$ cat src/rtl/bird_control.sv
// Frame sequencer for the bird sprite: clear, move, draw and check once per tick.
// It also handles wall bounce with LFSR jitter, the fall after a hit, and the timed escape.
module bird_control #(
  parameter int          X_MIN         = 0,
  parameter int          X_MAX         = 156,
  parameter int          Y_MIN         = 0,
  parameter int          Y_MAX         = 96,
  parameter int          ESCAPE_FRAMES = 600,
  parameter logic [7:0]  LFSR_SEED     = 8'hA5
) (
  input  logic       clk,
  input  logic       reset_n,
  input  logic       start,
  input  logic       tick,
  input  logic       shot,
  input  logic       enable,
  input  logic       flying,
  input  logic [7:0] bird_x,
  input  logic [6:0] bird_y,
  output logic [3:0] control,
  output logic       busy,
  output logic       bird_done,
  output logic       bird_hit
);

  localparam logic [7:0] XMIN_C = 8'(X_MIN);
  localparam logic [7:0] XMAX_C = 8'(X_MAX);
  localparam logic [6:0] YMIN_C = 7'(Y_MIN);
  localparam logic [6:0] YMAX_C = 7'(Y_MAX);
  localparam logic [9:0] ESC_C  = 10'(ESCAPE_FRAMES);

  typedef enum logic [3:0] {
    S_IDLE, S_WAIT, S_CLEAR, S_MOVE_X, S_MOVE_Y,
    S_FALL, S_FLEE, S_DRAW, S_CHECK, S_PREHOLD
  } state_t;

  typedef enum logic [1:0] {M_NORMAL, M_SHOT, M_ESCAPE} mode_t;

  state_t     state, state_nxt;
  mode_t      mode;
  logic       dir_x, dir_y, shot_lat;
  logic [9:0] frame_cnt;
  logic [7:0] lfsr;

  function automatic logic [3:0] ctrl_code(input state_t s, input logic dx, input logic dy);
    case (s)
      S_CLEAR:   return 4'd5;
      S_MOVE_X:  return dx ? 4'd2 : 4'd1;
      S_MOVE_Y:  return dy ? 4'd4 : 4'd3;
      S_FALL:    return 4'd7;
      S_FLEE:    return 4'd8;
      S_DRAW:    return 4'd6;
      S_CHECK:   return 4'd9;
      S_PREHOLD: return 4'd11;
      default:   return 4'd0;
    endcase
  endfunction

  // Fibonacci x^8+x^6+x^5+x^4+1
  function automatic logic [7:0] lfsr_step(input logic [7:0] v);
    return {v[6:0], v[7] ^ v[5] ^ v[4] ^ v[3]};
  endfunction

  always_comb begin
    state_nxt = state;
    case (state)
      S_IDLE:   if (start) state_nxt = S_DRAW;
      S_WAIT:   if (tick) state_nxt = S_CLEAR;
      S_CLEAR:
        if (enable) begin
          case (mode)
            M_NORMAL: state_nxt = S_MOVE_X;
            M_SHOT:   state_nxt = S_FALL;
            default:  state_nxt = S_FLEE;
          endcase
        end
      S_MOVE_X: state_nxt = S_MOVE_Y;
      S_MOVE_Y: state_nxt = S_DRAW;
      S_FALL:   state_nxt = S_DRAW;
      S_FLEE:   state_nxt = S_DRAW;
      S_DRAW:   if (enable) state_nxt = S_CHECK;
      S_CHECK:  state_nxt = (mode != M_NORMAL && !flying) ? S_PREHOLD : S_WAIT;
      default:  state_nxt = S_IDLE;
    endcase
  end

  always_ff @(posedge clk or negedge reset_n) begin
    if (!reset_n) begin
      state     <= S_IDLE;
      control   <= 4'd0;
      busy      <= 1'b0;
      bird_done <= 1'b0;
      bird_hit  <= 1'b0;
      dir_x     <= 1'b1;
      dir_y     <= 1'b0;
      mode      <= M_NORMAL;
      shot_lat  <= 1'b0;
      frame_cnt <= 10'd0;
      lfsr      <= LFSR_SEED;
    end else begin
      state     <= state_nxt;
      control   <= ctrl_code(state_nxt, dir_x, dir_y);
      busy      <= (state_nxt != S_IDLE);
      bird_done <= (state == S_PREHOLD);
      bird_hit  <= (state == S_PREHOLD) && (mode == M_SHOT);

      if (state == S_IDLE && start) begin
        shot_lat  <= 1'b0;
        frame_cnt <= 10'd0;
        mode      <= M_NORMAL;
      end else if (state != S_IDLE && shot && mode == M_NORMAL) begin
        shot_lat <= 1'b1;
      end

      // A pending shot overrides an escape that falls due in the same CHECK.
      if (state == S_CHECK && mode == M_NORMAL) begin
        if (frame_cnt != ESC_C)
          frame_cnt <= frame_cnt + 10'd1;
        if (shot_lat)
          mode <= M_SHOT;
        else if (frame_cnt + 10'd1 == ESC_C)
          mode <= M_ESCAPE;

        if (bird_x >= XMAX_C)
          dir_x <= 1'b0;
        else if (bird_x <= XMIN_C)
          dir_x <= 1'b1;

        if (bird_y >= YMAX_C)
          dir_y <= 1'b0;
        else if (bird_y <= YMIN_C)
          dir_y <= 1'b1;
        else if (lfsr[2:0] == 3'd0)
          dir_y <= ~dir_y;

        lfsr <= lfsr_step(lfsr);
      end
    end
  end

endmodule
$ cat config.mk
export PLATFORM = asap7
export DESIGN_NAME = bird_control
export DESIGN_NICKNAME = d
export VERILOG_FILES = /design/src/rtl/bird_control.sv
export SDC_FILE = /design/constraint.sdc
export NUM_CORES = 1
export LEC_CHECK = 0
export BUFFER_PORTS_ARGS = -buffer_cell BUFx2_ASAP7_75t_R
export CELL_PAD_IN_SITES_DETAIL_PLACEMENT = 1
export CELL_PAD_IN_SITES_GLOBAL_PLACEMENT = 1
export CORE_UTILIZATION = 40
export CORNER = WC
export DETAILED_ROUTE_END_ITERATION = 8
export PLACE_DENSITY_LB_ADDON = 0.1
export SETUP_SLACK_MARGIN = 10.0
export SLEW_MARGIN = 20
export SYNTH_ARGS = -nofsm -noshare
export SYNTH_HDL_FRONTEND = slang
export SYNTH_SLANG_ARGS = --single-unit
export TNS_END_PERCENT = 100
$ cat constraint.sdc
# times in ps, capacitances in fF
create_clock -name clk -period 557 [get_ports clk]
set_input_delay 55.7 -clock clk [delete_from_list [all_inputs] [get_ports clk]]
set_output_delay 55.7 -clock clk [all_outputs]
set_load 1 [all_outputs]
==> key figures, run 1 <==
STA
  – Worst Tran Pin Value: ~140 ps
  – Final setup vio count: 0
  – RSZ-0062 raised after global routing: false
  – Max_slew headroom: 0.564
  – Fin crit share: 0.843
  – Final hold viol count: 0
  – Peak Freq: 2130 MHz
  – Final Skew: 8.46 ps
  – Fin. max-slew vios: 0
  – Total Neg Setup Slack: 0 ps
  – Tmin final: roughly 470 ps

Critical path
  – CP max stage delay: approximately 130 ps
  – Setup crit start kind: register
  – Setup crit end kind: register
  – Worst Path Buf+Inv: 0
  – Data arrival, critical path: 522 ps
  – Critical path required time: 610 ps
  – CP max stage cell: DFFASRHQNx1
  – CP Max Fanout: 6
  – Delay-heaviest family, CP: simple AND/OR/NAND/NOR gates
  – Critical Setup Path Class: reg2reg
  – Most used cell, CP: OR3x1
  – Critical Path, Cell by Cell: OR4x2, OR3x1, OR3x1, OR4x1, NAND2x2

Layout
  – Diode count: 0
  – Area Overhead vs Synth: 22.3%
  – Ratio of cells with drive above 1 in the final layout: 0.331
  – Layout Nets: approximately 300

Clock network
  – CTS tree: done
  – Worst skew pair latency: a little under 80 ps
  – Reg clk slew, reported paths: around 48 ps
  – Post-CTS Setup Inserts: 0
  – H-tree Lvls: 2
  – Sink Count: 34
  – Deepest clock path buffer count: 2
  – CTS buffer count: 5
  – CTS resizes: 0
  – Root buffer cell: BUFx2

Global routing
  – Vias in the first global route: ~1900
  – First-pass GRT wire length: 907 µm
  – GRT overflow: 0
  – Largest net degree at the start of global routing: 35
  – Gr usage total: 0.0642

Power and ir drop
  – Pleak: 354 nW
  – Tot Pwr: between 0.2 and 0.25 mW
  – Pwr Density: about 6300 nW/µm²
  – Max VDD drop: about 1.2 mV

Logic synthesis
  – Syn_area_per_cell: roughly 0.14 µm²
  – Synth area leaders: DFFASRHQNx1, AND2x2, INVx1, AO21x1, OR4x1
  – Post-synth ARST share: 1.00
  – Top-area cell type share of the netlist area: 0.456
  – Top_reg_cell synth: DFFASRHQNx1
  – Synth Register Bits: 34
  – YS warnings: 1
  – Yosys top cell by area: DFFASRHQNx1
  – Mapped Area: roughly 28 µm²
  – Synth Instances: 201
  – Register area share after synthesis: 0.456
  – Synth unique cells: 34

Placement
  – GP Congestion: roughly 0.57
  – Dpl hpwl: just under 400 µm
  – Port bufs: 28

Routing
  – Number of antenna-violating nets in the routed design: 0
  – Drc violations: 0
  – Drt pass-1 iters: 4
  – Post-Route WL: 549 µm
  – Iter 0 DRT Violations: 40
  – Vias per std cell: 6.22
  – DR vias: around 2100
  – Routed len/inst: between 1.5 and 2 µm

Floorplanning
  – Die Area: 108 µm²
  – Die H: around 10 µm
  – Ports: 29
  – Core area: about 68 µm²
  – Initial core utilization: 0.417
  – Die X: around 10 µm
  – Num rows: 30

Run status
  – Status: completed

Job
  – Max-cap violations: 0

Worst hold path
  – Worst hold path type: in2async
## layer usage
| layer | global-route usage | wire [µm] | share of wire | vias up |
|---|---|---|---|---|
| M1 | - | - | - | 800 |
| M6 | 0 | 0 | 0 | 0 |
| M7 | 0 | 0 | 0 | - |
| M4 | 0.0251 | 41 | 0.075 | 15 |
| M2 | 0.153 | 241 | 0.44 | 1162 |
| M3 | 0.120 | 253 | 0.46 | 87 |
| M5 | 0.0177 | 13 | 0.024 | 0 |
## kinds of logic after synthesis
group	after synthesis	share of synthesized area
flops	34	0.456
xor+xnor	3	0.0170
other cells	1	0.00155
compound gates	55	0.213
simple gates	67	0.235
buf+inv	41	0.0769
## cell usage in the layout, fill, tap and decap left out, drive strengths merged
master	n
TIEHI	34
OAI22	2
AO32	2
AOI22	1
XOR2	1
OR4	14
INV	33
NAND2	7
AOI21	9
NOR2	6
OA211	4
DFFASRHQN	34
AND4	2
OAI21	9
AND3	6
OR3	7
XNOR2	2
AO221	2
AO22	1
AO21	14
AND5	2
OA21	11
BUF	46
OR5	4
OR2	3
AND2	16
## final timing paths
check,startpoint,cells past startpoint,endpoint,slack (ps)
hold / removal,reset_n,3,lfsr[5]$_DFFE_PN1P_,9
setup reg to reg,frame_cnt[1]$_DFF_PN0_,5,frame_cnt[9]$_DFF_PN0_,87
hold reg to reg,lfsr[6]$_DFFE_PN0P_,1,lfsr[6]$_DFFE_PN0P_,84
min in group clk,bird_x[7],3,dir_x$_DFFE_PN1P_,11
max in group asynchronous,reset_n,4,dir_x$_DFFE_PN1P_,457
setup / recovery,frame_cnt[1]$_DFF_PN0_,5,frame_cnt[9]$_DFF_PN0_,87
## sequential cells by signal, indices dropped and copies added (netlist names)
signal / flops
bird_done: 1
bird_hit: 1
busy: 1
control: 4
dir_x: 1
dir_y: 1
frame_cnt: 10
lfsr: 8
mode: 2
shot_lat: 1
state: 4
## report_power, final
group	switching [mW]	total, mW	internal (mW)	leakage (nW)
Sequential	0.0167	0.0827	0.0659	72.3
Combinational	0.0469	0.0961	0.0489	268
Clock	0.0188	0.0379	0.0191	13.2
Total	0.0824	0.217	0.134	354
## cell type report
type                            instances  area, µm²
Clock buffer                            8      0.816
Tie cell                               34       1.49
Sequential cell                        34       12.9
Fill cell                             474       33.3
Timing Repair Buffer                   38       2.97
Tap cell                               60       1.75
Inverter                               33       1.49
Multi-Input combinational cell        125       13.1
## Yosys cell counts, types with 3 or more instances
master	instances
OR3x1	7
INVx1	30
AND3x1	6
DFFASRHQNx1	34
OAI21x1	9
OA21x2	11
BUFx2	5
OA211x2	4
OR5x1	4
OR4x1	12
INVx2	3
AOI21x1	9
NOR2x1	6
AND2x2	15
NAND2x1	6
AO21x1	14
## per-stage QoR
stage,hold WS (ps),cells,cell area [µm²],utilization,setup WS [ps]
after detailed placement,84.6,317,33.0,0.487,92.1
after CTS,9.18,327,34.0,0.501,84.6
final,8.67,332,34.5,0.509,87.2
after global routing,2.97,332,34.5,0.509,69.5
after floorplan,12.9,234,29.7,-,106
after global placement,83.1,317,33.0,0.487,94.3
## worst reg2reg max path: cells and delay by family (launching register included)
kind             cells  stage delay, ps
AND/OR/NAND/NOR      5             318
flip-flops           1             129
## what timing repair did
item,4_1_cts,5_1_grt
endpoints found under the hold margin,1,9
endpoints found under the setup margin,0,0
hold buffers,2,3
No activity file was read; power rests on OpenSTA's default activity.
==> run 2: changes to the inputs <==
--- a/config.mk
+++ b/config.mk
@@ -5,6 +5,7 @@
 export SDC_FILE = /design/constraint.sdc
 export NUM_CORES = 1
 export LEC_CHECK = 0
+export ABC_AREA = 1
 export BUFFER_PORTS_ARGS = -buffer_cell BUFx2_ASAP7_75t_R
 export CELL_PAD_IN_SITES_DETAIL_PLACEMENT = 1
 export CELL_PAD_IN_SITES_GLOBAL_PLACEMENT = 1
==> constraint.sdc (replaced) <==
# times in ps, capacitances in fF
create_clock -name clk -period 400 [get_ports clk]
set_input_delay 40 -clock clk [delete_from_list [all_inputs] [get_ports clk]]
set_output_delay 40 -clock clk [all_outputs]
set_load 1 [all_outputs]
==> run 2 against run 1 <==
Compared with the run above:
- the flow now finishes with violations (setup timing)
- largest power group unchanged
- register-to-register slack got worse by 91 ps
- highest routed layer unchanged
- routed wire length grew 16%
- critical path depth rose by 4
==> key figures, run 2 <==
Floorplanning
  – Die H: 11.2 µm (+7.5%)
  – Ports: 29 (unchanged)
  – Num rows: 33 (+10%)
  – Initial core utilization: 0.415 (-0.00199)
  – Core area: 81.3 µm² (+20%)
  – Die X: 11.2 µm (+7.5%)
  – Die Area: 125 µm² (+16%)

STA
  – Final worst slack: -3.73 ps (-90.9 ps)
  – Peak Freq: 2480 MHz (+16%)
  – Final setup vio count: 2 (+2)
  – Final hold viol count: 0 (unchanged)
  – Tmin final: 404 ps (-66.1 ps)
  – Fin crit share: 1.01 (+0.166)
  – Fin. max-slew vios: 0 (unchanged)
  – Final Skew: 7.44 ps (-1.02 ps)
  – RSZ-0062 raised after global routing: true
  – Worst Tran Pin Value: 193 ps (+53.7 ps)
  – Hold_ws: 5.80 ps (-2.86 ps)
  – Max_slew headroom: 0.396 (-0.168)

Logic synthesis
  – Synth area leaders: DFFASRHQNx1, NOR2x1, NAND2x1, NAND2x2, XOR2x2
  – Register area share after synthesis: 0.382 (-0.0740)
  – Post-synth ARST share: 1.00 (unchanged)
  – YS warnings: 1 (unchanged)
  – Mapped Area: 33.7 µm² (+19%)
  – Synth Instances: 237 (+18%)
  – Commonest cells post-synth: DFFASRHQNx1, NOR2x1, INVx1, NAND2x1, AO21x1
  – Top_reg_cell synth: DFFASRHQNx1
  – Synth Register Bits: 34 (unchanged)
  – Top-area cell type share of the netlist area: 0.382 (-0.0740)
  – Synth unique cells: 32 (-5.9%)
  – Syn_area_per_cell: 0.142 µm² (+1.2%)
  – Count leader, synth: DFFASRHQNx1
  – Yosys top cell by area: DFFASRHQNx1

Power and ir drop
  – Max VDD drop: 3.52 mV (+190%)
  – Pwr Density: 9780 nW/µm² (+56%)
  – Pleak: 458 nW (+30%)
  – Tot Pwr: 0.423 mW (+95%)

Clock network
  – Deepest clock path buffer count: 2 (unchanged)
  – H-tree Lvls: 2 (unchanged)
  – Root buffer cell: BUFx2
  – Worst skew pair latency: 76 ps (about the same)
  – Sink Count: 34 (unchanged)
  – CTS tree: done
  – Reg clk slew, reported paths: 49 ps (about the same)
  – CTS buffer count: 5 (unchanged)

Critical path
  – CP Max Fanout: 6 (unchanged)
  – Data arrival, critical path: 451 ps (-71 ps)
  – Setup crit start kind: register
  – Critical path required time: 448 ps (-162 ps)
  – Setup crit end kind: register
  – Critical Setup Path Class: reg2reg

Layout
  – Layout Nets: 366 (+25%)
  – Largest register FFs: 10 (unchanged)
  – Register area: 12.9 µm² (unchanged)
  – Diode count: 0 (unchanged)
  – Ratio of cells with drive above 1 in the final layout: 0.387 (+0.0557)
  – Commonest cells after routing, fill and taps aside: BUFx2, DFFASRHQNx1, TIEHIx1
  – Fillers: 605 (+28%)
  – Multi-input gate area: 18.5 µm² (+41%)
  – Commonest non-fill, non-tap cell in the layout: BUFx2
  – Reg with most FFs: frame_cnt
  – Largest registers: frame_cnt: 10 flops, lfsr: 8 flops
  – Area Overhead vs Synth: 28.2%

Routing
  – Number of antenna-violating nets in the routed design: 0 (unchanged)
  – Routed len/inst: 1.55 µm (-6.3%)
  – Vias per std cell: 5.65 (-9.1%)
  – Routed wl M3: 344 µm (+36%)
  – Iter 0 DRT Violations: 52 (+30%)
  – M4 WL: 29 µm (-29%)
  – Routed length on M2: 236 µm (-2.1%)
  – Drc violations: 0 (unchanged)
  – Post-Route WL: 635 µm (+16%)
  – DR vias: 2317 (+12%)
  – Drt pass-1 iters: 2 (-2)

Global routing
  – GRT overflow: 0 (unchanged)
  – Gr usage total: 0.0678 (+0.00357)
  – Vias in the first global route: 2382 (+25%)
  – First-pass GRT wire length: 1.08 mm (+20%)
  – Largest net degree at the start of global routing: 27 (-23%)

Job
  – Max-cap violations: 0 (unchanged)

Placement
  – Dpl hpwl: 516 µm (+30%)
  – GP Congestion: 0.517 (-8.8%)
  – Port bufs: 28 (unchanged)

Run status
  – Failing checks: setup timing
  – Status: complete, but fails checks

Worst hold path
  – Worst hold path type: in2reg
==> run 2: cell count changes after synthesis, moves of 4 or more <==
cell	delta
OA21x2	-9
OR3x1	-4
NOR2x1	+27
NAND2x1	+14
OR4x1	-9
AO32x1	+4
AND2x2	-10
NAND3x1	+6
OA211x2	-4
XOR2x2	+8
NAND2x2	+9
NOR2x2	+6
==> run 2: what timing repair did <==
| action | 4_1_cts | 5_1_grt |
|---|---|---|
| cloned | 0 | 1 |
| pin swaps | 8 | 8 |
| resized for setup | 5 | 7 |
| setup buffers | 9 | 3 |
| hold endpoints to repair | 23 | 0 |
| setup endpoints to repair | 19 | 19 |
| hold buffers | 7 | 0 |
==> run 2: cell type report <==
type | count | share of cell area
inverters | 35 | 0.0385
flip-flops and latches | 34 | 0.298
multi-input cells | 157 | 0.428
well taps | 66 | 0.0445
clock buffers | 7 | 0.0118
repair buffers | 77 | 0.144
tie cells | 34 | 0.0344
==> run 2: metrics by stage <==
step | area (µm²) | instances | setup WS, ps | utilization | TNS (ps)
after floorplan | 35.2 | 270 | -3.04 | - | -13.3
after global routing | 43.2 | 410 | -20.4 | 0.531 | -104
after global placement | 40.5 | 383 | -14.4 | 0.499 | -21.7
after CTS | 42.5 | 406 | -1.76 | 0.522 | -1.84
final | 43.2 | 410 | -3.73 | 0.531 | -5.74
after detailed placement | 40.5 | 383 | -21.5 | 0.499 | -43.8
==> run 2: worst paths after layout <==
check	start	endpoint	slack, ps	depth (start not counted)
hold reg to reg	lfsr[6]$_DFFE_PN0P_	lfsr[7]$_DFFE_PN1P_	85	1
setup / recovery	state[0]$_DFF_PN0_	control[0]$_DFF_PN0_	-4	9
min in group asynchronous	reset_n	lfsr[3]$_DFFE_PN0P_	9	2
max in group asynchronous	reset_n	frame_cnt[6]$_DFF_PN0_	256	3
setup reg to reg	state[0]$_DFF_PN0_	control[0]$_DFF_PN0_	-4	9
hold / removal	start	mode[1]$_DFF_PN0_	6	3
==> run 2: cell families after synthesis <==
kind of cell           synth area share
flip-flops                        0.382
AND/OR/NAND/NOR                   0.334
buffers and inverters            0.0761
XOR/XNOR                         0.0428
AO/OA/AOI/OAI                     0.163
other                           0.00130
==> run 2: critical path, cell delays in order (launching register included) <==
cell,delay [ps]
DFFASRHQNx1,111
BUFx3,43
NAND2x2,26
NOR2x2,35
BUFx3,37
AOI21x1,28
NAND3x2,24
NOR2x2,23
AOI21x1,25
NAND3x2,22
==> run 2: report_power, final <==
part	internal, mW	total (mW)	switching, mW	leakage [nW]
clock	0.0138	0.0389	0.0251	6.60
combinational	0.120	0.279	0.159	382
sequential	0.0901	0.105	0.0147	69.7
total	0.224	0.423	0.198	458
==> run 2: metal layers <==
metal,track usage,up-vias,share of wire
M1,-,936,-
M2,0.143,1292,0.37
M3,0.145,61,0.54
M4,0.0166,28,0.046
M5,0.0236,0,0.039
M6,0,0,0
M7,0,-,0
==> run 3: changes to the inputs <==
--- a/config.mk
+++ b/config.mk
@@ -13,7 +13,7 @@
 export CORNER = WC
 export DETAILED_ROUTE_END_ITERATION = 8
 export PLACE_DENSITY_LB_ADDON = 0.1
-export SETUP_SLACK_MARGIN = 10.0
+export SETUP_SLACK_MARGIN = 30.0
 export SLEW_MARGIN = 20
 export SYNTH_ARGS = -nofsm -noshare
 export SYNTH_HDL_FRONTEND = slang
==> run 3 against run 2 <==
Compared with the run above:
- the flow still finishes with violations (setup timing)
- worst hold slack worse by 3.9 ps
- clock skew up 0.28 ps
- register-to-register slack worse by 4 ps
- count of clock-buffer cells in the layout fell by 2
- critical path depth decreased by 1
- utilization rose by 0.47 points
- design area is 0.88% higher
- non-clock buffer count increased by 1
- via count rose by 0.95%
- clock power up 10%
- cell count increased by 0.49%
- critical path type unchanged
- critical endpoint unchanged
- largest cell class unchanged
==> key figures, run 3 (synthesis results as in run 2) <==
STA
  – RSZ-0062 raised after global routing: true
  – Final setup vio count: 2 (unchanged)
  – Worst Tran Pin Value: 192 ps (-1.77 ps)
  – Final worst slack: -8.20 ps (-4.47 ps)
  – Tmin final: 408 ps (+4.47 ps)
  – Final hold viol count: 0 (unchanged)
  – Fin crit share: 1.02 (+0.0112)
  – Max_slew headroom: 0.401 (+0.00552)
  – Final Skew: 7.72 ps (+0.278 ps)
  – Fin. max-slew vios: 0 (unchanged)
  – Peak Freq: 2450 MHz (-1.1%)

Power and ir drop
  – Tot Pwr: 0.423 mW (+0.18%)
  – Switching power: 0.202 mW (+1.7%)
  – Comb pwr share: 0.651 (-0.009)
  – Sequential share of power: 0.248 (about the same)
  – Pleak: 470 nW (+2.7%)
  – Pwr Density: 9710 nW/µm² (-0.69%)
  – Pint: 0.221 mW (-1.2%)
  – Clock power share: 0.101 (+0.009)
  – Max VDD drop: 2.97 mV (-16%)
  – Sw Share: 0.477 (+0.00712)

Placement
  – DP Worst Slack: -20.2 ps (+1.30 ps)
  – Port bufs: 28 (unchanged)
  – Dpl hpwl: 504 µm (-2.3%)
  – Dpl cells: 377 (-1.6%)
  – Area post-placement: 40.2 µm² (-0.76%)
  – GP Congestion: 0.520 (+0.62%)

Critical path
  – Setup crit start kind: register
  – CP Max Fanout: 4 (-2)
  – Critical Setup Path Class: reg2reg
  – Setup crit end kind: register
  – Critical path required time: 452 ps (+5 ps)
  – Data arrival, critical path: 460 ps (+9 ps)

Layout
  – Commonest non-fill, non-tap cell in the layout: BUFx2
  – Fin area: 43.6 µm² (+0.88%)
  – Largest register FFs: 10 (unchanged)
  – Reg with most FFs: frame_cnt
  – Multi-input gate area: 18.6 µm² (+0.39%)
  – Ratio of cells with drive above 1 in the final layout: 0.399 (+0.0122)
  – Register area: 12.9 µm² (unchanged)
  – Largest registers: frame_cnt: 10 flops, lfsr: 8 flops
  – Area Overhead vs Synth: 29.3%
  – Layout Nets: 367 (+0.27%)
  – Fin util: 0.536 (+0.00466)
  – Commonest cells after routing, fill and taps aside: BUFx2, DFFASRHQNx1, TIEHIx1
  – Fillers: 593 (-2.0%)
  – Non-filler cells in the finished layout: 412 (+0.49%)
  – Diode count: 0 (unchanged)

Floorplanning
  – Ports: 29 (unchanged)
  – Die Area: 125 µm² (unchanged)
  – Initial core utilization: 0.415 (unchanged)
  – Die X: 11.2 µm (unchanged)
  – Die H: 11.2 µm (unchanged)
  – Num rows: 33 (unchanged)
  – Core area: 81.3 µm² (unchanged)

Global routing
  – First-pass GRT wire length: 1.10 mm (+1.3%)
  – M2 Usage GRT: 0.139 (-0.00408)
  – Vias in the first global route: 2454 (+3.0%)
  – Gr usage total: 0.0689 (+0.00113)
  – GR Util M3: 0.154 (+0.00898)
  – GRT M4 Usage: 0.0159 (-0.000649)
  – Largest net degree at the start of global routing: 27 (unchanged)
  – GRT overflow: 0 (unchanged)
  – Most used routing layer: M3

Routing
  – Routed wl M3: 353 µm (+2.6%)
  – DR vias: 2339 (+0.95%)
  – Number of antenna-violating nets in the routed design: 0 (unchanged)
  – M4 WL: 26 µm (-10%)
  – Drc violations: 0 (unchanged)
  – Drt pass-1 iters: 2 (unchanged)
  – Post-Route WL: 643 µm (+1.3%)
  – Vias per std cell: 5.68 (+0.46%)
  – Iter 0 DRT Violations: 50 (-3.8%)
  – Routed length on M2: 238 µm (+0.85%)
  – Routed len/inst: 1.56 µm (+0.77%)

Clock network
  – Reg clk slew, reported paths: 56 ps (+6 ps)
  – Root buffer cell: BUFx2
  – Worst skew pair latency: 80 ps (+4 ps)
  – Sink Count: 34 (unchanged)
  – Deepest clock path buffer count: 2 (unchanged)
  – H-tree Lvls: 2 (unchanged)
  – CTS tree: done
  – CTS buffer count: 5 (unchanged)

Run status
  – Status: complete, but fails checks
  – Failing checks: setup timing

Job
  – Max-cap violations: 0 (unchanged)

Worst hold path
  – Worst hold path type: in2reg
-- run 3: changes by cell type in the layout (fill, tap and decap cells not counted), sizes merged --
cell,before,now
INV,35,38
BUF,84,83
-- run 3: worst max-delay path, cell delays in order, from the launching register on --
cell and delay (ps):
DFFASRHQNx1 113, BUFx3 44, NOR2x2 32, NAND3x2 32, NAND2x1 34, NOR2x2 27
OAI21x1 38, AOI21x1 30, NAND3x2 29
-- run 3: cell type report --
type / instances / share of cell area
clock inverters: 3 / 0.00569
tie cells: 34 / 0.0341
clock buffers: 5 / 0.00836
multi-input cells: 157 / 0.426
repair buffers: 78 / 0.148
flip-flops and latches: 34 / 0.296
well taps: 66 / 0.0442
inverters: 35 / 0.0381
-- run 3: power groups by stage --
stage,Combinational (mW),Sequential [mW],Clock [mW]
finish,0.275,0.105,0.0429
CTS,0.278,0.105,0.0439
floorplan,0.209,0.112,0
global route,0.292,0.106,0.0459
global placement,0.259,0.108,0
detailed placement,0.262,0.108,0
-- run 3: final timing paths --
check	start	to	slack [ps]	depth (start not counted)
worst max-delay path	state[2]$_DFF_PN0_	control[0]$_DFF_PN0_	-8	8
worst min-delay path	start	mode[1]$_DFF_PN0_	2	3
worst max register to register	state[2]$_DFF_PN0_	control[0]$_DFF_PN0_	-8	8
worst min register to register	lfsr[6]$_DFFE_PN0P_	lfsr[7]$_DFFE_PN1P_	83	1
max in group asynchronous	reset_n	frame_cnt[5]$_DFF_PN0_	263	3
min in group asynchronous	reset_n	frame_cnt[8]$_DFF_PN0_	2	2
-- run 3: layer usage --
layer	part of all wire	vias up
M4	0.040	28
M2	0.37	1304
M5	0.039	0
M3	0.55	68
M1	-	939
M7	0	-
M6	0	0
-- run 3: timing repair --
item / CTS / global route
endpoints found under the setup margin: 26 / 27
hold buffers: 7 / 0
cloned: 1 / 0
hold endpoints to repair: 23 / 0
pin swaps: 16 / 6
setup buffers: 16 / 3
gates resized for setup: 13 / 7
-- run 3: stage by stage --
step | TNS (ps) | hold slack (ps)
2_1_floorplan | -14.1 | -2.84
4_1_cts | -13.4 | 1.06
6_report | -9.11 | 1.89
3_5_place_dp | -144 | 81.1
3_3_place_gp | -81.1 | 81.1
5_1_grt | -121 | 0.0939
